**config.mk**
```make
export PLATFORM = asap7
export DESIGN_NAME = gpio_emu
export DESIGN_NICKNAME = d
export VERILOG_FILES = /design/src/rtl/gpio_emu_pkg.sv /design/src/rtl/gpio_emu_edge_det.sv /design/src/rtl/gpio_emu.sv
export SDC_FILE = /design/constraint.sdc
export NUM_CORES = 1
export LEC_CHECK = 0
export BUFFER_PORTS_ARGS = -buffer_cell BUFx2_ASAP7_75t_R
export CAP_MARGIN = 40
export CELL_PAD_IN_SITES_DETAIL_PLACEMENT = 0
export CELL_PAD_IN_SITES_GLOBAL_PLACEMENT = 1
export CORE_ASPECT_RATIO = 0.6
export CORE_MARGIN = 1.2
export CORE_UTILIZATION = 45
export CORNER = WC
export CTS_CLUSTER_DIAMETER = 15
export DETAILED_ROUTE_END_ITERATION = 7
export GPL_ROUTABILITY_DRIVEN = 1
export PLACE_DENSITY = 0.79
export SLEW_MARGIN = 20
export SYNTH_ARGS = -nofsm -noshare
export SYNTH_HDL_FRONTEND = slang
export SYNTH_SLANG_ARGS = --single-unit
```
**constraint.sdc**
```tcl
# times in ps, capacitances in fF
create_clock -name clk -period 1040 [get_ports clk]
set_input_delay 260 -clock clk [delete_from_list [all_inputs] [get_ports clk]]
set_output_delay 260 -clock clk [all_outputs]
set_load 1 [all_outputs]
```
**src/rtl/gpio_emu_pkg.sv**
```systemverilog
// Shared constants and address decode for the gpio_emu peripheral.
package gpio_emu_pkg;

    localparam int DATA_W = 32;
    localparam int GPIO_W = 8;
    localparam int ADDR_W = 12;

    localparam logic [ADDR_W-1:0] ADDR_AX1 = 12'h210;
    localparam logic [ADDR_W-1:0] ADDR_AX2 = 12'h214;
    localparam logic [ADDR_W-1:0] ADDR_CNT = 12'h218;

    localparam logic [DATA_W-1:0] RESET_VAL = '0;

    typedef enum logic [1:0] {
        SEL_NONE,
        SEL_AX1,
        SEL_AX2,
        SEL_CNT
    } reg_sel_e;

    // Full-width compare so misaligned addresses like 0x211 select nothing.
    function automatic reg_sel_e decode_addr(input logic [ADDR_W-1:0] addr);
        reg_sel_e sel;
        sel = SEL_NONE;
        if (addr == ADDR_AX1) sel = SEL_AX1;
        else if (addr == ADDR_AX2) sel = SEL_AX2;
        else if (addr == ADDR_CNT) sel = SEL_CNT;
        return sel;
    endfunction

endpackage

```
**src/rtl/gpio_emu_edge_det.sv**
```systemverilog
// Single-bit rising-edge detector: one sample register plus one history register.
module gpio_emu_edge_det (
    input  logic clk,
    input  logic n_reset,
    input  logic strobe,
    output logic rise
);

    logic sampled;
    logic history;

    always_ff @(posedge clk or negedge n_reset) begin
        if (!n_reset) begin
            sampled <= 1'b0;
            history <= 1'b0;
        end else begin
            sampled <= strobe;
            history <= sampled;
        end
    end

    assign rise = sampled & ~history;

endmodule

```
**src/rtl/gpio_emu.sv**
```systemverilog
// Memory-mapped GPIO emulator: two axis registers, a latch-event counter and a
// captured GPIO input, all reached over a strobe-driven 12-bit address bus.
module gpio_emu
    import gpio_emu_pkg::*;
(
    input  logic              clk,
    input  logic              n_reset,
    input  logic [ADDR_W-1:0] saddress,
    input  logic              srd,
    input  logic              swr,
    input  logic [DATA_W-1:0] sdata_in,
    output logic [DATA_W-1:0] sdata_out,
    input  logic [GPIO_W-1:0] gpio_in,
    input  logic              gpio_latch,
    output logic [GPIO_W-1:0] gpio_out,
    output logic [DATA_W-1:0] gpio_in_s_insp
);

    logic [DATA_W-1:0] ax1;
    logic [DATA_W-1:0] ax2;
    logic [DATA_W-1:0] cnt;
    logic [DATA_W-1:0] gpio_in_s;
    logic              rd_edge;
    logic              wr_edge;
    logic              latch_edge;
    reg_sel_e          sel;

    gpio_emu_edge_det u_rd_edge (
        .clk     (clk),
        .n_reset (n_reset),
        .strobe  (srd),
        .rise    (rd_edge)
    );

    gpio_emu_edge_det u_wr_edge (
        .clk     (clk),
        .n_reset (n_reset),
        .strobe  (swr),
        .rise    (wr_edge)
    );

    gpio_emu_edge_det u_latch_edge (
        .clk     (clk),
        .n_reset (n_reset),
        .strobe  (gpio_latch),
        .rise    (latch_edge)
    );

    assign sel = decode_addr(saddress);

    // Reads see pre-write values because every register update here is non-blocking.
    always_ff @(posedge clk or negedge n_reset) begin
        if (!n_reset) begin
            ax1       <= RESET_VAL;
            ax2       <= RESET_VAL;
            cnt       <= RESET_VAL;
            gpio_in_s <= RESET_VAL;
            sdata_out <= RESET_VAL;
            gpio_out  <= RESET_VAL[GPIO_W-1:0];
        end else begin
            if (rd_edge) begin
                case (sel)
                    SEL_AX1: sdata_out <= ax1;
                    SEL_AX2: sdata_out <= ax2;
                    SEL_CNT: sdata_out <= cnt;
                    default: sdata_out <= RESET_VAL;
                endcase
            end

            if (wr_edge && sel == SEL_AX1) ax1 <= sdata_in;
            if (wr_edge && sel == SEL_AX2) ax2 <= sdata_in;

            if (latch_edge) gpio_in_s <= {{(DATA_W-GPIO_W){1'b0}}, gpio_in};

            // A bus write to the counter overrides a same-cycle latch increment.
            if (wr_edge && sel == SEL_CNT) cnt <= sdata_in;
            else if (latch_edge)           cnt <= cnt + 32'd1;

            gpio_out <= cnt[GPIO_W-1:0];
        end
    end

    assign gpio_in_s_insp = gpio_in_s;

endmodule

```
==> flow_summary.json, run 1 <==
{
  "crit-reg2reg-launch": "u_wr_edge.sampled",
  "fp.dieH_um": 14.4,
  "crit_buf_inv": 2,
  "synth-async-reset-ratio_pct": 100,
  "m3_wirelength_um": 949,
  "cts_buffers": 17,
  "drc": 0,
  "h-tree-depth": 4,
  "maxCapViolations": 0,
  "worst-slew-pin-transition_ps": 237,
  "cp-start-kind": "input port",
  "worstPathRequired_ps": 1146,
  "ys_types": 30,
  "fin_nets": 977,
  "port-buffer-count": 104,
  "slowest_delay_ps": 108,
  "whs_ps": 68.4,
  "drt-total-wl_um": 2300,
  "hold_depth": 1,
  "p_per_area_nw_per_um2": 2410,
  "ff2ff_setup_slack_ps": 516,
  "yosysSeqAreaShare_pct": 52.7,
  "cp.arrival_ps": 771,
  "drive_above_1_share_pct": 35.2,
  "fin_tns_setup_ps": 0,
  "routed.top_layer": "M5",
  "n_fill_cell": 1246,
  "hold_end": "u_wr_edge.history",
  "rsz0062_at_grt": "no",
  "syn_area_per_cell_sq_um": 0.159,
  "ioPinCount": 129,
  "cts.clk_slew.worst_paths_ps": 22,
  "skew_ps": 7.74,
  "antenna_left": 0,
  "netlist_instances": 679,
  "crit_path_end_kind": "flip-flop",
  "rr_worst_depth": 5,
  "setup_viol": 0,
  "clock-root-buffer": "BUFx4",
  "m4_length_um": 232,
  "reg2reg_to": "ax1[21]",
  "finalCriticalPeriod_ps": 665,
  "clock_path_buffers": 2,
  "grtUsageTotal_pct": 8.60,
  "drt-m2-wl_um": 1020,
  "cts_tree": "built",
  "clkLatencyLatePin_ps": 126,
  "hold_class": "reg2reg",
  "min_period_over_period_pct": 64.0,
  "drv_slew": 0,
  "synth_area_sq_um": 108,
  "die_w_um": 22.4,
  "path_max_fanout": 33,
  "max-slew-margin-rel_pct": 26.1,
  "placementRows": 43,
  "routedWlPerCell_um": 2.26,
  "cellLeakagePower_nw": 1320,
  "gp_congestion": 0.548,
  "worst_path_most_repeated_cell": "BUFx2",
  "synth_flop_cell": "DFFASRHQNx1",
  "critPathTopFamily": "simple AND/OR/NAND/NOR gates",
  "yosys_register_bits": 150,
  "area.growth.synth_to_final_pct": 17.8,
  "cts_resized": 0,
  "routed_via_density": 7.21,
  "core_area_sq_um": 231,
  "grt_max_degree": 77,
  "diodes": 0,
  "overflow": 0,
  "path_class": "in2reg",
  "cts_setup_buffers": 0,
  "finalHoldViolCount": 0,
  "path_cells": "BUFx2 > OR4x1 > OR5x1 > BUFx2 > OR2x2 > OA211x2 > AO21x1",
  "crit_path_start": "saddress[6]",
  "drtIter0Drc": 187,
  "ys_warn_count": 1,
  "grt_first_pass_wirelength_um": 3530,
  "clock_sinks": 150,
  "status": "finished clean",
  "drt_pass1_iterations": 4,
  "slowest_stage": "OR2x2",
  "vias": 7352,
  "start_util_pct": 46.6,
  "max_freq_ghz": 1.50,
  "hp-start": "u_wr_edge.sampled",
  "cts-hold-fix-buffers": 0,
  "ir_drop_mv": 1.34,
  "first_global_vias": 6489,
  "dp_hpwl_um": 1610,
  "dieArea_sq_um": 322
}
per-layer routing:
metal  GRT usage [%]  up-vias
M3              13.9      470
M1                 -     2632
M6                 0        0
M7                 0        -
M4              2.83      101
M5              2.92        0
M2              23.3     4149
where the power goes:
part / total [mW] / switching (mW) / internal [mW]
registers: 0.131 / 0.00945 / 0.122
logic: 0.0447 / 0.0222 / 0.0217
clock network: 0.130 / 0.0507 / 0.0797
total: 0.307 / 0.0823 / 0.223
layout make-up:
| class | instances | area (sq um) | area share [%] |
|---|---|---|---|
| tie cells | 174 | 7.61 | 5.99 |
| repair buffers | 115 | 8.91 | 7.01 |
| clock inverters | 5 | 0.365 | 0.287 |
| flip-flops and latches | 150 | 56.9 | 44.7 |
| inverters | 65 | 2.86 | 2.25 |
| well taps | 86 | 2.51 | 1.97 |
| multi-input cells | 397 | 42.9 | 33.7 |
| clock buffers | 27 | 5.10 | 4.02 |
metrics by stage:
step,instance area [sq um],worst slack [ps],utilization (%),total power [mW],cells
after global routing,127,369,54.9,0.316,1019
after global placement,121,262,52.3,0.178,985
after detailed placement,121,259,52.3,0.178,985
after CTS,127,383,54.7,0.308,1017
final,127,375,54.9,0.307,1019
after floorplan,115,408,-,0.161,851
logic make-up after synthesis:
kind of cell / synth area share (%)
buffers and inverters: 7.44
DFF: 52.7
and+or+nand+nor: 14.0
xor gates and xnor gates: 2.23
other: 0.0811
AOI/OAI and AO/OA: 23.5
flip-flops by register name (all words and copies together), names as in the netlist:
name and cells:
u_rd_edge.sampled 1, sdata_out 32, u_wr_edge.sampled 1, u_latch_edge.history 1, u_latch_edge.sampled 1, ax1 32
cnt 32, gpio_out 8, u_wr_edge.history 1, gpio_in_s_insp 8, u_rd_edge.history 1, ax2 32
cell usage after synthesis, types with 4 or more instances:
library cell  number  area, sq um
OR4x1             14         1.43
AO21x1            32         2.80
BUFx3              9        0.787
OR2x2             10        0.875
OA22x2            33         4.81
OR3x1             15         1.31
INVx1             64         2.80
AND3x1            12         1.05
OAI21x1           10         1.17
BUFx6f             4        0.583
NOR2x1             4        0.350
NAND2x1           73         6.39
AOI22x1           33         4.81
XNOR2x2            5        0.802
OR5x1             17         1.98
BUFx2             52         3.79
OA21x2            98         10.0
DFFASRHQNx1      150         56.9
XOR2x2            10         1.60
AND2x2            18         1.57
cells in the final DEF (no fill, tap or decap), drive strengths merged, types with 15 or more instances in the layout:
cell type | synthesis | final
OR5 | 17 | 17
OA21 | 98 | 98
TIELO | 1 | 24
OR3 | 15 | 15
BUF | 65 | 142
AOI22 | 33 | 33
NAND2 | 73 | 73
DFFASRHQN | 150 | 150
OA22 | 33 | 33
AO21 | 32 | 32
TIEHI | 1 | 150
AND2 | 18 | 18
INV | 65 | 70
worst max path at each step:
stage / slack [ps] / depth (start not counted) / endpoint
2_1_floorplan: 408 / 7 / ax1[10]
3_3_place_gp: 262 / 7 / cnt[18]
3_5_place_dp: 259 / 7 / cnt[8]
4_1_cts: 383 / 7 / cnt[18]
5_1_grt: 369 / 7 / cnt[18]
6_report: 375 / 7 / cnt[18]
(Power assumes the default switching activity.)
==> inputs of run 2 (changes only) <==
Settings changed: ABC_AREA from default to 1, CORE_UTILIZATION 45 to 43.
Clock period 1040 ps to 540 ps, I/O delays scaled along.
==> flow_summary.json, run 2 <==
{
  "cts.clk_slew.worst_paths_ps": 18,
  "fp.dieH_um": 15.7,
  "cts_buffers": 17,
  "p_per_area_nw_per_um2": 4650,
  "power.total_mw": 0.691,
  "vias": 8481,
  "cts-hold-fix-buffers": 0,
  "placementRows": 48,
  "h-tree-depth": 4,
  "drv_slew": 0,
  "dp_hpwl_um": 2060,
  "cts_setup_buffers": 0,
  "start_util_pct": 44.1,
  "diodes": 0,
  "synth-async-reset-ratio_pct": 100,
  "routedWlPerCell_um": 2.15,
  "cts_tree": "built",
  "rsz0062_at_grt": "no",
  "syn_area_per_cell_sq_um": 0.140,
  "netlist_instances": 900,
  "synth_compound_area_share_pct": 20.6,
  "first_global_vias": 7686,
  "finalHoldViolCount": 0,
  "dieArea_sq_um": 383,
  "dpl_cell_area_sq_um": 141,
  "synth_comb_area_leader": "simple AND/OR/NAND/NOR gates",
  "overflow": 0,
  "synth_simple_gate_area_share_pct": 23.3,
  "area.growth.synth_to_final_pct": 17.9,
  "drc": 0,
  "crit_path_end_kind": "flip-flop",
  "synth_top_area_share_pct": 45.2,
  "core_area_sq_um": 286,
  "layout_setup_ws_ps": 77.2,
  "synth_area_sq_um": 126,
  "final_core_util_pct": 52.0,
  "cellLeakagePower_nw": 1430,
  "grt_max_degree": 70,
  "ys_warn_count": 1,
  "clkLatencyLatePin_ps": 114,
  "grtUsageTotal_pct": 8.93,
  "antenna_left": 0,
  "drive_above_1_share_pct": 20.4,
  "drt_pass1_iterations": 4,
  "drt-total-wl_um": 2730,
  "clock_path_buffers": 2,
  "synth.top_cells.by_count": "DFFASRHQNx1, INVx1, NOR2x1, NAND2x1, OAI21x1",
  "ys_types": 30,
  "ir_drop_mv": 3.43,
  "grt_first_pass_wirelength_um": 4250,
  "path_max_fanout": 9,
  "layout_common_cells": "DFFASRHQNx1, TIEHIx1, INVx1",
  "max_freq_ghz": 2.16,
  "n_fill_cell": 1478,
  "finalCriticalPeriod_ps": 463,
  "worstPathRequired_ps": 613,
  "path_class": "reg2reg",
  "synth_flop_cell": "DFFASRHQNx1",
  "gp_congestion": 0.562,
  "whs_ps": 22.2,
  "cts_resized": 0,
  "fin_area_sq_um": 148,
  "synth_fa_ha_area_share_pct": 0,
  "yosys.area_share.xor_xnor_pct": 1.78,
  "drtIter0Drc": 145,
  "clock-root-buffer": "BUFx8",
  "yosysSeqAreaShare_pct": 45.2,
  "setup_viol": 0,
  "port-buffer-count": 104,
  "place_ws_ps": 34.2,
  "cp.arrival_ps": 536,
  "status": "finished clean",
  "routed_via_density": 6.70,
  "ioPinCount": 129,
  "min_period_over_period_pct": 85.7,
  "final_cells": 1265,
  "die_w_um": 24.5,
  "yosysMostFrequentCell": "DFFASRHQNx1",
  "skew_ps": 9.89,
  "yosys_register_bits": 150,
  "synth_area_leader_cell": "DFFASRHQNx1",
  "maxCapViolations": 0,
  "max-slew-margin-rel_pct": 38.7,
  "clock_sinks": 150,
  "hold_class": "in2reg",
  "fin_nets": 1214,
  "dp.cells": 1234,
  "cp-start-kind": "flip-flop",
  "synth_area_leaders": "DFFASRHQNx1, OAI21x1, NOR2x1, NAND2x1, AOI21x1",
  "worst-slew-pin-transition_ps": 196,
  "fin_tns_setup_ps": 0
}
run 2: cell type report:
cell class / instances / area (sq um) / area share [%]
multi-input combinational: 540 / 57.5 / 38.8
sequential: 150 / 56.9 / 38.3
timing repair buffer: 130 / 10.2 / 6.88
tie: 174 / 7.61 / 5.13
clock buffer: 30 / 6.95 / 4.69
inverter: 144 / 6.37 / 4.29
tap: 96 / 2.80 / 1.89
clock inverter: 1 / 0.0729 / 0.0491
run 2: cell families after synthesis:
| logic type | after synthesis |
|---|---|
| AO/OA/AOI/OAI | 232 |
| XOR/XNOR | 14 |
| buffers and inverters | 208 |
| flip-flops | 150 |
| other | 2 |
| AND/OR/NAND/NOR | 294 |
run 2: per-layer routing:
layer  wire (um)  part of all wire (%)  track usage (%)
M3          1090                    40             14.1
M4           322                    12             3.72
M2          1230                    45             24.5
M7             0                     0                0
M5            77                   2.8             2.18
M6             0                     0                0
run 2: path summary, 6_finish.rpt:
| kind | start | depth (start not counted) | slack (ps) | endpoint |
|---|---|---|---|---|
| worst max-delay path | cnt[1] | 8 | 77 | cnt[23] |
| worst min-delay path | swr | 1 | 22 | u_wr_edge.sampled |
| worst max register to register | cnt[1] | 8 | 77 | cnt[23] |
| worst min register to register | u_rd_edge.sampled | 1 | 72 | u_rd_edge.history |
| max in group asynchronous | n_reset | 2 | 349 | ax1[0] |
| min in group asynchronous | n_reset | 1 | 45 | ax2[23] |
run 2: worst max-delay path, stage by stage (launching register included):
cell and delay [ps]:
DFFASRHQNx1 97, NOR2x1 45, NAND2x2 54, NOR2x2 43, NAND2x2 55, INVx2 29, NAND2x1 30, XOR2x2 48
OAI21x1 18
run 2: power breakdown:
| part | switching, mW | total [mW] | internal [mW] | leakage (nW) |
|---|---|---|---|---|
| combinational | 0.0726 | 0.122 | 0.0486 | 886 |
| sequential | 0.0135 | 0.254 | 0.240 | 397 |
| clock | 0.106 | 0.314 | 0.208 | 147 |
==> inputs of run 3 (changes only) <==
Settings changed: CELL_PAD_IN_SITES_DETAIL_PLACEMENT 0 to default, CELL_PAD_IN_SITES_GLOBAL_PLACEMENT 1 to default, CORE_UTILIZATION 43 to 45, PLACE_DENSITY 0.79 to 0.69.
==> flow_summary.json, run 3 (synthesized netlist as in run 2, its figures left out) <==
{
  "status": "finished clean",
  "diodes": 0,
  "finalHoldViolCount": 0,
  "place_ws_ps": 42.1,
  "drtIter0Drc": 144,
  "antenna_left": 0,
  "grtUsageTotal_pct": 9.22,
  "path_class": "reg2reg",
  "cp_num_cells": 8,
  "cts_setup_buffers": 0,
  "drt-total-wl_um": 2700,
  "routedWlPerCell_um": 2.14,
  "start_util_pct": 46.1,
  "ir_drop_mv": 2.78,
  "power.total_mw": 0.705,
  "fin_tns_setup_ps": 0,
  "core_area_sq_um": 273,
  "fp.dieH_um": 15.4,
  "gp_congestion": 0.533,
  "cp-start-kind": "flip-flop",
  "path_max_fanout": 6,
  "min_period_over_period_pct": 88.1,
  "clock_path_buffers": 2,
  "path_cells": "NOR2x1 > NAND2x2 > NOR2x2 > NAND3x1 > NOR2x1 > NOR2x1 > OAI21x1 > NAND2x1",
  "crit_buf_inv": 0,
  "drv_slew": 0,
  "worstPathRequired_ps": 616,
  "final_core_util_pct": 54.5,
  "clock-root-buffer": "BUFx8",
  "worst-slew-pin-transition_ps": 145,
  "clkLatencyLatePin_ps": 123,
  "final_cells": 1265,
  "hold_depth": 1,
  "p_per_area_nw_per_um2": 4730,
  "cp.arrival_ps": 552,
  "max_freq_ghz": 2.10,
  "placementRows": 47,
  "first_global_vias": 7665,
  "finalCriticalPeriod_ps": 476,
  "vias": 8549,
  "critPathTopFamily": "simple AND/OR/NAND/NOR gates",
  "drive_above_1_share_pct": 20.5,
  "maxCapViolations": 0,
  "rr_worst_depth": 8,
  "cts-hold-fix-buffers": 0,
  "dp.cells": 1235,
  "drt-m2-wl_um": 1160,
  "dp_hpwl_um": 2040,
  "dieArea_sq_um": 369,
  "hp-start": "swr",
  "cts.clk_slew.worst_paths_ps": 19,
  "grt_max_degree": 49,
  "routed_via_density": 6.76,
  "max-slew-margin-rel_pct": 54.7,
  "layout_common_cells": "DFFASRHQNx1, TIEHIx1, INVx1",
  "cts_tree": "built",
  "area.growth.synth_to_final_pct": 18.4,
  "slowest_stage": "DFFASRHQNx1",
  "crit-reg2reg-launch": "cnt[1]",
  "overflow": 0,
  "layout_setup_ws_ps": 64.1,
  "cts_resized": 0,
  "die_w_um": 24.0,
  "setup_viol": 0,
  "cellLeakagePower_nw": 1450,
  "hold_class": "in2reg",
  "slowest_delay_ps": 107,
  "port-buffer-count": 104,
  "drt_pass1_iterations": 3,
  "crit_path_start": "cnt[1]",
  "ioPinCount": 129,
  "cts_buffers": 17,
  "drc": 0,
  "clock_sinks": 150,
  "grt_first_pass_wirelength_um": 4220,
  "worst_path_most_repeated_cell": "NOR2x1",
  "ff2ff_setup_slack_ps": 64,
  "fin_nets": 1217,
  "rsz0062_at_grt": "no",
  "h-tree-depth": 4,
  "skew_ps": 18.0,
  "crit_path_end_kind": "flip-flop",
  "m4_length_um": 309,
  "m3_wirelength_um": 1130
}
==> run 3: cell count changes in the layout (fill, tap and decap cells not counted), sizes merged <==
cell  previous run  this run
BUF            160       163
INV            145       144
==> run 3: metrics by stage <==
| step | hold WS [ps] | instance area [sq um] |
|---|---|---|
| final | 17.3 | 149 |
| after floorplan | 69.5 | 133 |
| after global placement | 70.7 | 142 |
| after detailed placement | 72.0 | 142 |
| after global routing | 10.8 | 149 |
| after CTS | 18.4 | 149 |
==> run 3: final timing paths <==
check,to
hold reg to reg,u_rd_edge.history
setup reg to reg,cnt[29]
hold / removal,u_wr_edge.sampled
setup / recovery,cnt[29]
min in group asynchronous,cnt[22]
max in group asynchronous,ax2[5]
==> run 3: layout make-up <==
cell class | count | area, sq um
Timing Repair Buffer | 133 | 10.6
Inverter | 144 | 6.37
Tap cell | 94 | 2.74
Clock buffer | 30 | 7.36
Tie cell | 174 | 7.61
Fill cell | 1476 | 124
Sequential cell | 150 | 56.9
Multi-Input combinational cell | 540 | 57.5
==> run 3: power by group <==
group          switching (mW)  internal (mW)  leakage [nW]
Sequential             0.0135          0.240           397
Combinational          0.0716         0.0487           895
Clock                   0.107          0.222           155
Total                   0.192          0.511          1450
==> run 3: layer usage <==
layer  track usage [%]  part of all wire, %  vias to the layer above
M1                   -                    -                     3145
M2                24.2                   43                     4728
M3                15.7                   42                      568
M4                3.11                   11                      108
M5                2.44                  3.9                        0
M6                   0                    0                        0
M7                   0                    0                        -
